<file path="config.mk">
export PLATFORM = asap7
export DESIGN_NAME = hazard_scoreboard
export DESIGN_NICKNAME = d
export VERILOG_FILES = /design/src/rtl/hazard_scoreboard.sv
export SDC_FILE = /design/constraint.sdc
export NUM_CORES = 1
export LEC_CHECK = 0
export BUFFER_PORTS_ARGS = -buffer_cell BUFx3_ASAP7_75t_R
export CAP_MARGIN = 20
export CELL_PAD_IN_SITES_DETAIL_PLACEMENT = 1
export CELL_PAD_IN_SITES_GLOBAL_PLACEMENT = 1
export CORE_MARGIN = 0.5
export CORE_UTILIZATION = 35
export CORNER = TC
export DETAILED_ROUTE_END_ITERATION = 8
export PLACE_DENSITY = 0.8
export SYNTH_ARGS = -nofsm -noshare
export SYNTH_HDL_FRONTEND = slang
export SYNTH_SLANG_ARGS = --single-unit
</file>
<file path="constraint.sdc">
# times in ps, capacitances in fF
create_clock -name clk_i -period 301 [get_ports clk_i]
set_input_delay 30.1 -clock clk_i [delete_from_list [all_inputs] [get_ports clk_i]]
set_output_delay 30.1 -clock clk_i [all_outputs]
set_load 2 [all_outputs]
</file>
<file path="src/rtl/hazard_scoreboard.sv">
// Destination-register scoreboard for the ID/EX, EX/MEM and MEM/WB slots:
// feeds the forwarding unit, detects load-use hazards, handles flush and memory freeze.
module hazard_scoreboard #(
    parameter int REG_AW   = 5,
    parameter int NUM_REGS = 32,
    parameter int CNT_W    = 16
) (
    input  logic                clk_i,
    input  logic                rst_i,
    input  logic                id_valid_i,
    input  logic [REG_AW-1:0]   id_rs1_i,
    input  logic [REG_AW-1:0]   id_rs2_i,
    input  logic                id_uses_rs1_i,
    input  logic                id_uses_rs2_i,
    input  logic [REG_AW-1:0]   id_rd_i,
    input  logic                id_regwrite_i,
    input  logic                id_memread_i,
    input  logic                flush_i,
    input  logic                mem_ready_i,
    output logic                stall_id_o,
    output logic                bubble_ex_o,
    output logic [REG_AW-1:0]   ex_mem_rd_o,
    output logic                ex_mem_regwrite_o,
    output logic [REG_AW-1:0]   mem_wb_rd_o,
    output logic                mem_wb_regwrite_o,
    output logic [NUM_REGS-1:0] pending_mask_o,
    output logic [CNT_W-1:0]    stall_count_o
);

    typedef struct packed {
        logic              valid;
        logic [REG_AW-1:0] rd;
        logic              regwrite;
        logic              memread;
    } idExSlot_t;

    // The load flag is only consulted while the producer sits in ID/EX.
    typedef struct packed {
        logic              valid;
        logic [REG_AW-1:0] rd;
        logic              regwrite;
    } lateSlot_t;

    idExSlot_t        s1_q, s1_d;
    lateSlot_t        s2_q, s2_d;
    lateSlot_t        s3_q, s3_d;
    logic [CNT_W-1:0] stallCount_q, stallCount_d;

    logic      rs1Hit;
    logic      rs2Hit;
    logic      loadUse;
    logic      rdNonZero;
    idExSlot_t idEntry;

    always_comb begin
        rs1Hit  = id_uses_rs1_i && (id_rs1_i == s1_q.rd);
        rs2Hit  = id_uses_rs2_i && (id_rs2_i == s1_q.rd);
        loadUse = id_valid_i && s1_q.valid && s1_q.memread && s1_q.regwrite &&
                  (s1_q.rd != '0) && (rs1Hit || rs2Hit);
    end

    assign stall_id_o  = (loadUse && !flush_i) || !mem_ready_i;
    assign bubble_ex_o = mem_ready_i && (loadUse || flush_i || !id_valid_i);

    // Writes to x0 are dropped at capture so they never look like producers.
    always_comb begin
        rdNonZero        = (id_rd_i != '0);
        idEntry.valid    = 1'b1;
        idEntry.rd       = id_rd_i;
        idEntry.regwrite = id_regwrite_i && rdNonZero;
        idEntry.memread  = id_memread_i && rdNonZero;
    end

    always_comb begin
        s1_d         = s1_q;
        s2_d         = s2_q;
        s3_d         = s3_q;
        stallCount_d = stallCount_q;
        if (mem_ready_i) begin
            s3_d = s2_q;
            s2_d = '{valid: s1_q.valid, rd: s1_q.rd, regwrite: s1_q.regwrite};
            s1_d = '0;
            if (id_valid_i && !loadUse && !flush_i) begin
                s1_d = idEntry;
            end
            if (loadUse && !flush_i && (stallCount_q != '1)) begin
                stallCount_d = stallCount_q + CNT_W'(1);
            end
        end
    end

    always_ff @(posedge clk_i or posedge rst_i) begin
        if (rst_i) begin
            s1_q         <= '0;
            s2_q         <= '0;
            s3_q         <= '0;
            stallCount_q <= '0;
        end else begin
            s1_q         <= s1_d;
            s2_q         <= s2_d;
            s3_q         <= s3_d;
            stallCount_q <= stallCount_d;
        end
    end

    assign ex_mem_rd_o       = s2_q.valid ? s2_q.rd : '0;
    assign ex_mem_regwrite_o = s2_q.valid && s2_q.regwrite;
    assign mem_wb_rd_o       = s3_q.valid ? s3_q.rd : '0;
    assign mem_wb_regwrite_o = s3_q.valid && s3_q.regwrite;
    assign stall_count_o     = stallCount_q;

    always_comb begin
        pending_mask_o = '0;
        if (s1_q.valid && s1_q.regwrite) pending_mask_o[s1_q.rd] = 1'b1;
        if (s2_q.valid && s2_q.regwrite) pending_mask_o[s2_q.rd] = 1'b1;
        if (s3_q.valid && s3_q.regwrite) pending_mask_o[s3_q.rd] = 1'b1;
        pending_mask_o[0] = 1'b0;
    end

endmodule
</file>
# Word level (Yosys, flattened, before mapping)
# Cells that the tools add are included.
word_totals:
  reg_bits: 38
  latchBits: 0
  ramBits: 0
  rom_bits: 0
  in_bits: 24
  output_inout_bits: 62
  word_cells: 66
  mem_count: 0
classes:
  n_addsub: 1
  multipliers: 0
  div_mod_pow: 0
  magnitude_cmp: 6
  eq_ne: 3
  shifts: 0
  mux: 12
  n_bitwise: 2
  reduce_logical: 31
op_table:
  columns: ["operator", "count"]
  rows:
  - ["$mux 32", 3]
  - ["$or 32x32->32", 2]
  - ["$logic_and 1x1->1", 20]
  - ["$lt 5x6->1 const B", 3]
  - ["$add 16x1->16 const B", 1]
  - ["$ne 16x16->1 const B", 1]
  - ["$demux 1 s5", 3]
  - ["$ge 5x1->1 const B", 3]
  - ["$eq 5x5->1", 2]
  - ["$mux 5", 2]
  - ["$reduce_bool 5->1", 2]
  - ["$mux 8", 1]
  - ["$logic_not 1->1", 4]
  - ["$logic_or 1x1->1", 4]
  - ["$mux 1", 3]
  - ["$reduce_and 2->1", 1]

# Depth between registers and ports, before layout
# Gate-level depths: netlist of run 1.
depth:
  depth_word: 9
  depth_mapped: 8
  mapped_depth_nobuf: 6

# Worst setup path before layout of run 1
# Ideal clock, no wire load.
synth_path:
  path_type: "reg2reg"
  startpoint: "register s1_q[4] (netlist name)"
  endpoint: "register stallCount_q[8] (netlist: stall_count_o[8])"
  setup_time_ps: 27.1
  arrival_ps: 297.6
  required_ps: 273.9
  path_slack_ps: -23.7
  path_stages_with_launch: 8
  n_path_buf: 2
  period_less_slack_ps: 324.7
  path_cell_list: "DFFASRHQNx1 BUFx6f AND5x1 OR5x1 OR4x2 BUFx6f OR3x1 XNOR2x1"
synth_via:
  elab_chain_len: 7
  elab_cells_between_ends: 11
  cone_classes: "2 x eq/ne; 9 x reduce/logical"
synth_lines:
  columns: ["element", "line_no", "rtl"]
  rows:
  - ["from (decl)", "44", "idExSlot_t s1_q, s1_d;"]
  - ["from (signal assigned)", "94", "s1_q <= '0;"]
  - ["from (signal assigned)", "99", "s1_q <= s1_d;"]
  - ["$eq 5x5->1, on equally long branches", "56, 57", null]
  - ["$logic_and 1x1->1, on equally long branches", "56, 57", null]
  - ["$logic_or 1x1->1", "59", "(s1_q.rd != '0) && (rs1Hit || rs2Hit);"]
  - ["$logic_and 1x1->1 *", "59", null]
  - ["$logic_and 1x1->1 * (2 in series)", "86", "if (loadUse && !flush_i && (stallCount_q != '1)) begin"]
  - ["$reduce_and 2->1 (no line) *", null, null]
  - ["to (signal assigned)", "102", "stallCount_q <= stallCount_d;"]
  - ["to (decl)", "47", "logic [CNT_W-1:0] stallCount_q, stallCount_d;"]
# Mark *: on every way between the ends. The rest lies on a longest branch, timed or not.
# A chain may end at the register's enable or synchronous reset.

# Worst setup path after layout of run 1
layout_path:
  startpoint: "register s1_q[2] (netlist name)"
  endpoint: "output port bubble_ex_o"
layout_via:
  elab_chain_len: 7
  elab_cells_between_ends: 11
  cone_classes: "2 x eq/ne; 9 x reduce/logical"
layout_lines:
  columns: ["element", "line_no", "rtl"]
  rows:
  - ["$eq 5x5->1, on equally long branches", "56, 57", null]
  - ["$logic_and 1x1->1, on equally long branches", "56, 57", null]
  - ["$logic_or 1x1->1", "59", null]
  - ["$logic_and 1x1->1 *", "59", null]
  - ["$logic_or 1x1->1 * (2 in series)", "63", "assign bubble_ex_o = mem_ready_i && (loadUse || flush_i || !id_valid_i);"]
  - ["$logic_and 1x1->1 *", "63", null]
  - ["to (decl)", "21", "output logic bubble_ex_o,"]
# Marked as above.

==> reports/qor.csv, run 1 <==
metric;value;unit
outcome;finished, violations left;
violations;negative setup slack;
worst_pin_slew;120;ps
startpoint_type;flop;
worstPathMaxFanout;4;
grt-ovfl-total;0;
synth_ff_type;DFFASRHQNx1;
worstPathCellList;AND5x1 > OR5x1 > OR2x2 > NAND3x1 > AND2x2 > BUFx6f;
vias;3670;
numCtsBuffers;5;
ys_seq_area_frac;0.347;
whs;6.05;ps
slew_violations;0;
grt_start_max_net_pins;39;
crit_required;271;ps
rows;40;
synth.area.top_cells;DFFASRHQNx1, AO22x1, AND3x1, AO21x1, INVx1;
finalWirelength;1090;µm
fillers;823;
m2_usage;0.206;
grt_pass1_vias;3527;
clk_pin_slew;23;ps
yosys_warnings;1;
dp_slack;-23.0;ps
slowest_stage;DFFASRHQNx1;
area_growth;44.3;%
peakVddDrop;0.00219;V
wl_per_cell;1.92;µm
via_per_inst;6.46;
worstSetupPathType;flop to output pin;
tritoncts;built;
grt_pass1_wl;1690;µm
clk_path_buf_depth;2;
m4_usage;0.0185;
ys_ff_latch;38;
worstPathArrival;317;ps
cellPowerDensity;5990;nW/µm²
finalClockSkew;3.78;ps
m3_usage;0.211;
period_share;1.15;
avgSynthCellArea;0.130;µm²
diodes;0;
dp_hpwl;842;µm
fp.coreArea;117;µm²
clkLatencyLatePin;56;ps
die_w;11.9;µm
synth_common_cells;DFFASRHQNx1, INVx1, AND3x1;
hold_path.class;primary input to async pin;
synth_area_leader_cell;DFFASRHQNx1;
ys_types;33;
detail-route-antenna-nets;0;
fin_cells;568;
hold_viol_final;0;
final_layout_size_suffix_gt1_frac;0.461;
synth.cell_area;41.5;µm²
period_needed;347;ps
dp_cells;532;
fmax;2.89;GHz
synthCells;319;
start_util;0.356;
slew_headroom;0.624;
multi_input_area;25.1;µm²
drt_iter0_drc;44;
finalPower;358;µW
drt_pass1_iterations;2;
seq_area;14.4;µm²
synth_top_area_share;0.347;
htreeDepth;2;
cellLeakagePower;59.3;nW
synth-async-reset-ratio;1.00;
end_kind;output pin;
die_y;11.9;µm
nNetsFinal;511;
num_io_pins;86;
maxCapViolCount;0;
root_buffer;BUFx4;
drc;0;
gr-max-usage-layer;M3;
gp_congestion;0.544;
rsz0062_at_grt;yes;
dieArea;141;µm²
port_buffers;84;
worst_slack;-45.6;ps
grt_use_total;0.0930;
cts.sinks;38;
cpPeakStageDelay;76;ps
setup_viol;50;
power breakdown:
group	internal [mW]	switching, mW	leakage (nW)	total, mW
combinational	0.0596	0.0652	51.6	0.125
clock	0.0632	0.0481	1.31	0.111
sequential	0.115	0.00690	6.35	0.122
metal layers:
layer | wire length [µm] | vias to the layer above
M7 | 0 | -
M6 | 0 | 0
M5 | 21 | 0
M4 | 92 | 36
M3 | 583 | 211
M2 | 395 | 2004
M1 | - | 1419
final timing paths:
check | startpoint | slack, ps | depth (start not counted) | endpoint
setup / recovery | s1_q[2] | -46 | 6 | bubble_ex_o
hold / removal | rst_i | 6 | 3 | stall_count_o[2]
setup reg to reg | s1_q[2] | -44 | 7 | stall_count_o[3]
hold reg to reg | stall_count_o[15] | 58 | 1 | stall_count_o[15]
max in group asynchronous | rst_i | 261 | 3 | stall_count_o[15]
min in group clk_i | id_regwrite_i | 9 | 3 | s1_q[1]
sequential cells by signal, summed over array words and instances (netlist names):
name / cells
stall_count_o: 16
s2_q: 7
s3_q: 7
s1_q: 8
critical path: cells and delay by family (launching register included):
family	cells	cell delay (ps)
AND/OR/NAND/NOR	5	166
buffers and inverters	1	17
flip-flops	1	76
cell usage in the layout, fill, tap and decap left out, types with 3 or more instances in the layout:
cell type	n
BUFx3	131
DFFASRHQNx1	38
TIEHIx1	38
INVx1	32
AO21x1	28
AO22x1	20
AND4x1	15
AND3x1	14
NAND2x1	13
NOR2x1	13
AND3x4	12
BUFx6f	12
OR3x1	11
OA21x2	11
AND2x2	10
XOR2x2	9
OR4x1	8
AND5x1	7
XNOR2x2	6
OAI21x1	6
XNOR2x1	5
AND3x2	5
AO22x2	5
BUFx4	5
OR2x2	4
AO221x1	4
OR5x1	3
AOI21x1	3
BUFx8	3
BUFx2	3
layout make-up:
class	instances	share of cell area
Multi-Input combinational cell	219	0.419
Sequential cell	38	0.241
Timing Repair Buffer	146	0.224
Tap cell	80	0.0390
Inverter	38	0.0309
Tie cell	39	0.0285
Clock buffer	8	0.0173
metrics by stage:
stage               cell area, µm²  TNS [ps]   util
detailed placement            53.9      -175  0.462
CTS                           57.8      -714  0.495
global route                  59.8     -1171  0.513
floorplan                     43.1      -190      -
finish                        59.8      -699  0.513
global placement              53.9      -105  0.462
timing repair:
item | 4_1_cts | 5_1_grt
pin swaps | 13 | 25
cloned | 0 | 1
setup endpoints to repair | 47 | 55
resized for setup | 29 | 29
endpoints found under the hold margin | 2 | 0
hold buffers | 2 | 0
setup buffers | 17 | 9
cell families after synthesis:
family / count (synthesis) / share of synthesized area
compound gates: 79 / 0.212
xor+xnor: 21 / 0.0833
buf+inv: 60 / 0.0844
flops: 38 / 0.347
other cells: 2 / 0.00211
simple gates: 119 / 0.270
Note: power is estimated with default switching activity, not from simulation.
==> inputs of run 2 (changes only) <==
--- a/config.mk
+++ b/config.mk
@@ -10,10 +10,10 @@
 export CELL_PAD_IN_SITES_DETAIL_PLACEMENT = 1
 export CELL_PAD_IN_SITES_GLOBAL_PLACEMENT = 1
 export CORE_MARGIN = 0.5
-export CORE_UTILIZATION = 35
+export CORE_UTILIZATION = 38
 export CORNER = TC
 export DETAILED_ROUTE_END_ITERATION = 8
-export PLACE_DENSITY = 0.8
+export PLACE_DENSITY = 0.85
 export SYNTH_ARGS = -nofsm -noshare
 export SYNTH_HDL_FRONTEND = slang
 export SYNTH_SLANG_ARGS = --single-unit
==> constraint.sdc (replaced) <==
# times in ps, capacitances in fF
create_clock -name clk_i -period 300 [get_ports clk_i]
set_input_delay 30 -clock clk_i [delete_from_list [all_inputs] [get_ports clk_i]]
set_output_delay 30 -clock clk_i [all_outputs]
set_load 2 [all_outputs]
==> run 2 against run 1 <==
The flow still finishes with violations (negative setup slack). Clock power is 14% lower. Hold slack got worse by 0.63 ps. Global-route usage rose by 0.97 points. Sequential cell count did not move. Critical path type unchanged.
==> reports/qor.csv, run 2 (synthesized netlist as in run 1, its figures left out) <==
metric;value;unit
cellLeakagePower;58.5;nW
layout_common_cells;BUFx3, DFFASRHQNx1, TIEHIx1, INVx1, AO21x1;
cellPowerDensity;5780;nW/µm²
outcome;finished, violations left;
worst_pin_slew;118;ps
hold_viol_final;0;
finalWirelength;1130;µm
worstSetupPathType;flop to output pin;
drt_iter0_drc;44;
setup_viol;52;
fin_util;0.558;
crit_required;270;ps
slew_violations;0;
maxCapViolCount;0;
wl_per_cell;2.00;µm
rows;38;
cts.sinks;38;
largest_register_ffs;16;
peakVddDrop;0.00182;V
dp_hpwl;851;µm
startpoint_type;flop;
via_per_inst;6.71;
htreeDepth;2;
fp.coreArea;106;µm²
fillers;788;
diodes;0;
period_share;1.18;
clkLatencyLatePin;54;ps
grt_start_max_net_pins;39;
drc;0;
worstPathArrival;323;ps
gp_congestion;0.565;
rsz0062_at_grt;yes;
grt-ovfl-total;0;
area_growth;43.2;%
worst_slack;-52.9;ps
final.setup.tns;-901;ps
dp_slack;-23.7;ps
worstPathMaxFanout;4;
root_buffer;BUFx2;
start_util;0.390;
regToRegSetupSlack;-51;ps
port_buffers;84;
grt_pass1_vias;3744;
finalClockSkew;5.73;ps
final_common_cell;BUFx3;
nNetsFinal;513;
drt_pass1_iterations;4;
dieArea;131;µm²
hold_path.class;primary input to flop;
vias;3799;
seq_area;14.4;µm²
fmax;2.83;GHz
violations;negative setup slack;
end_kind;output pin;
clk_path_buf_depth;2;
detail-route-antenna-nets;0;
whs;5.42;ps
slew_headroom;0.630;
num_io_pins;86;
die_y;11.4;µm
multi_input_area;25.0;µm²
clk_pin_slew;36;ps
die_w;11.4;µm
final_layout_size_suffix_gt1_frac;0.465;
period_needed;353;ps
tritoncts;built;
grt_use_total;0.103;
numCtsBuffers;5;
grt_pass1_wl;1780;µm
## run 2: changes by cell type in the layout (fill, tap and decap cells not counted), sizes merged
cell  delta
BUF      +2
## run 2: routing by layer
| metal | routed length (µm) | GRT usage | vias to the layer above |
|---|---|---|---|
| M1 | - | - | 1422 |
| M2 | 385 | 0.213 | 2077 |
| M3 | 625 | 0.241 | 253 |
| M4 | 92 | 0.0208 | 47 |
| M5 | 29 | 0.0184 | 0 |
| M6 | 0 | 0 | 0 |
| M7 | 0 | 0 | - |
## run 2: timing repair
| item | CTS | global route |
|---|---|---|
| pin swaps | 15 | 34 |
| endpoints found under the setup margin | 47 | 54 |
| endpoints found under the hold margin | 2 | 0 |
| cloned | 0 | 0 |
| setup buffers | 16 | 13 |
| resized for setup | 26 | 29 |
| hold buffers | 2 | 0 |
## run 2: layout make-up
type | count | share of cell area
clock buffer | 8 | 0.0137
inverter | 38 | 0.0309
multi-input combinational | 219 | 0.421
sequential | 38 | 0.243
tap | 76 | 0.0373
tie | 39 | 0.0287
timing repair buffer | 148 | 0.225
## run 2: worst max-delay path, stage by stage (launching register included)
cell         delay [ps]
DFFASRHQNx1          81
XOR2x2               42
AND4x1               34
AOI22x1              16
OR2x2                29
NAND3x1              21
AND2x2               25
BUFx3                19
## run 2: through the flow
step	power [mW]	area [µm²]	cells
6_report	0.343	59.4	566
3_3_place_gp	0.231	53.7	527
2_1_floorplan	0.201	43.1	356
3_5_place_dp	0.233	53.7	527
4_1_cts	0.333	57.1	553
5_1_grt	0.353	59.4	566
## run 2: final timing paths
check                                  start                 to  cells past startpoint
max                                  s1_q[5]        bubble_ex_o                      7
min                             id_memread_i            s1_q[0]                      3
max reg2reg                          s1_q[5]   stall_count_o[3]                      7
min reg2reg                stall_count_o[15]  stall_count_o[15]                      1
max in group asynchronous              rst_i            s2_q[0]                      3
min in group asynchronous              rst_i   stall_count_o[9]                      3
## run 2: power by group
part	switching, mW	total (mW)	internal [mW]
Clock	0.0497	0.0950	0.0452
Sequential	0.00696	0.122	0.115
Combinational	0.0665	0.126	0.0597
Total	0.123	0.343	0.220
==> inputs of run 3 (changes only) <==
==> constraint.sdc (replaced) <==
# times in ps, capacitances in fF
create_clock -name clk_i -period 300 [get_ports clk_i]
set_input_delay 75 -clock clk_i [delete_from_list [all_inputs] [get_ports clk_i]]
set_output_delay 75 -clock clk_i [all_outputs]
set_load 2 [all_outputs]
==> run 3 against run 2 <==
The run still ends with negative setup slack unresolved. Combinational power is 6% higher. Clock skew down 0.33 ps. Via count rose by 0.87%. Cell count up 3.4%. Critical path type unchanged. Largest cell class unchanged. Largest power group unchanged.
==> reports/qor.csv, run 3 (synthesized netlist as in run 1, its figures left out) <==
metric;value;unit
critical_path.most_common_cell;BUFx3;
timing.rr.start;s1_q[6];
wl_per_cell;2.09;µm
layout_common_cells;BUFx3, DFFASRHQNx1, TIEHIx1, INVx1, AO21x1;
period_share;1.31;
num_io_pins;86;
cts.sinks;38;
gp_congestion;0.582;
violations;negative setup slack;
critPathLaunch;s1_q[3];
grt_start_max_net_pins;39;
detail-route-antenna-nets;0;
cellPowerDensity;5670;nW/µm²
cts_hold_buf;0;
cp-endpoint;stall_id_o;
startpoint_type;flop;
port_buffers;84;
slew_violations;0;
drt_iter0_drc;58;
area_growth;49.5;%
critPathBufInv;2;
grt_use_total;0.112;
fillers;791;
worstPathCellList;AND5x1 > OR5x1 > OR2x2 > BUFx3 > OAI21x1 > BUFx3;
rsz0062_at_grt;yes;
worst_slack;-93.6;ps
end_kind;output pin;
clkLatencyLatePin;55;ps
fp.coreArea;106;µm²
final.setup.tns;-2429;ps
worstSetupPathType;flop to output pin;
nNetsFinal;532;
tritoncts;built;
final_layout_size_suffix_gt1_frac;0.491;
root_buffer;BUFx2;
dieArea;131;µm²
hold_path.class;primary input to flop;
rr_endpoint;stall_count_o[3];
peakVddDrop;0.00220;V
final_common_cell;BUFx3;
grt_pass1_wl;1930;µm
ff2ff_path_depth;9;
cellLeakagePower;63.6;nW
grt_pass1_vias;3992;
drt_pass1_iterations;4;
cp.depth;6;
finalWirelength;1220;µm
fin_cells;585;
regToRegSetupSlack;-52;ps
slowest_stage;DFFASRHQNx1;
dp_hpwl;857;µm
die_y;11.4;µm
via_per_inst;6.55;
critPathTopFamily;simple AND/OR/NAND/NOR gates;
fmax;2.54;GHz
diodes;0;
crit_required;225;ps
clk_pin_slew;39;ps
outcome;finished, violations left;
dp_cells;549;
period_needed;394;ps
start_util;0.390;
rows;38;
worst_pin_slew;121;ps
maxCapViolCount;0;
hold_viol_final;0;
finalClockSkew;5.41;ps
slew_headroom;0.620;
cpPeakStageDelay;80;ps
numCtsBuffers;5;
htreeDepth;2;
largest_register_ffs;16;
worstPathArrival;319;ps
vias;3832;
grt-ovfl-total;0;
die_w;11.4;µm
clk_path_buf_depth;2;
setup_viol;54;
worstPathMaxFanout;4;
drc;0;
## run 3: stage by stage
step	setup WS (ps)	util	total power [mW]	hold slack [ps]	cell area [µm²]
detailed placement	-38.5	0.525	0.241	60.0	55.9
global route	-101	0.583	0.362	28.4	62.0
global placement	-36.7	0.525	0.239	58.6	55.9
CTS	-87.6	0.575	0.345	31.7	61.1
floorplan	-26.9	-	0.201	56.9	43.4
finish	-93.6	0.583	0.351	30.8	62.0
## run 3: how the worst min path moves through the flow
stage                            from           endpoint  slack, ps  depth (start not counted)
CTS                     id_regwrite_i            s1_q[1]         32                          2
detailed placement  stall_count_o[15]  stall_count_o[15]         60                          1
global placement    stall_count_o[15]  stall_count_o[15]         59                          1
finish                  id_regwrite_i            s1_q[1]         31                          2
floorplan           stall_count_o[15]  stall_count_o[15]         57                          1
global route            id_regwrite_i            s1_q[1]         28                          2
## run 3: area by class of cell
class,instances,area [µm²],area share
Sequential cell,38,14.4,0.232
Tie cell,39,1.71,0.0275
Timing Repair Buffer,167,15.6,0.252
Inverter,38,1.84,0.0296
Clock buffer,8,0.816,0.0132
Multi-Input combinational cell,219,25.4,0.410
Tap cell,76,2.22,0.0357
## run 3: power breakdown
group	switching, mW	total, mW	leakage, nW	internal [mW]
logic	0.0681	0.133	56.2	0.0650
clock network	0.0512	0.0965	0.955	0.0453
registers	0.00678	0.122	6.35	0.115
total	0.126	0.351	63.6	0.225
## run 3: timing repair
item / CTS / global route
gates resized for setup: 54 / 17
setup buffers: 25 / 7
endpoints found under the hold margin: 0 / 0
endpoints found under the setup margin: 49 / 55
pin swaps: 41 / 14
## run 3: routing by layer
| metal | track usage | up-vias | routed length (µm) |
|---|---|---|---|
| M1 | - | 1459 | - |
| M6 | 0 | 0 | 0 |
| M3 | 0.256 | 233 | 674 |
| M7 | 0 | - | 0 |
| M2 | 0.230 | 2082 | 422 |
| M4 | 0.0253 | 58 | 87 |
| M5 | 0.0261 | 0 | 40 |
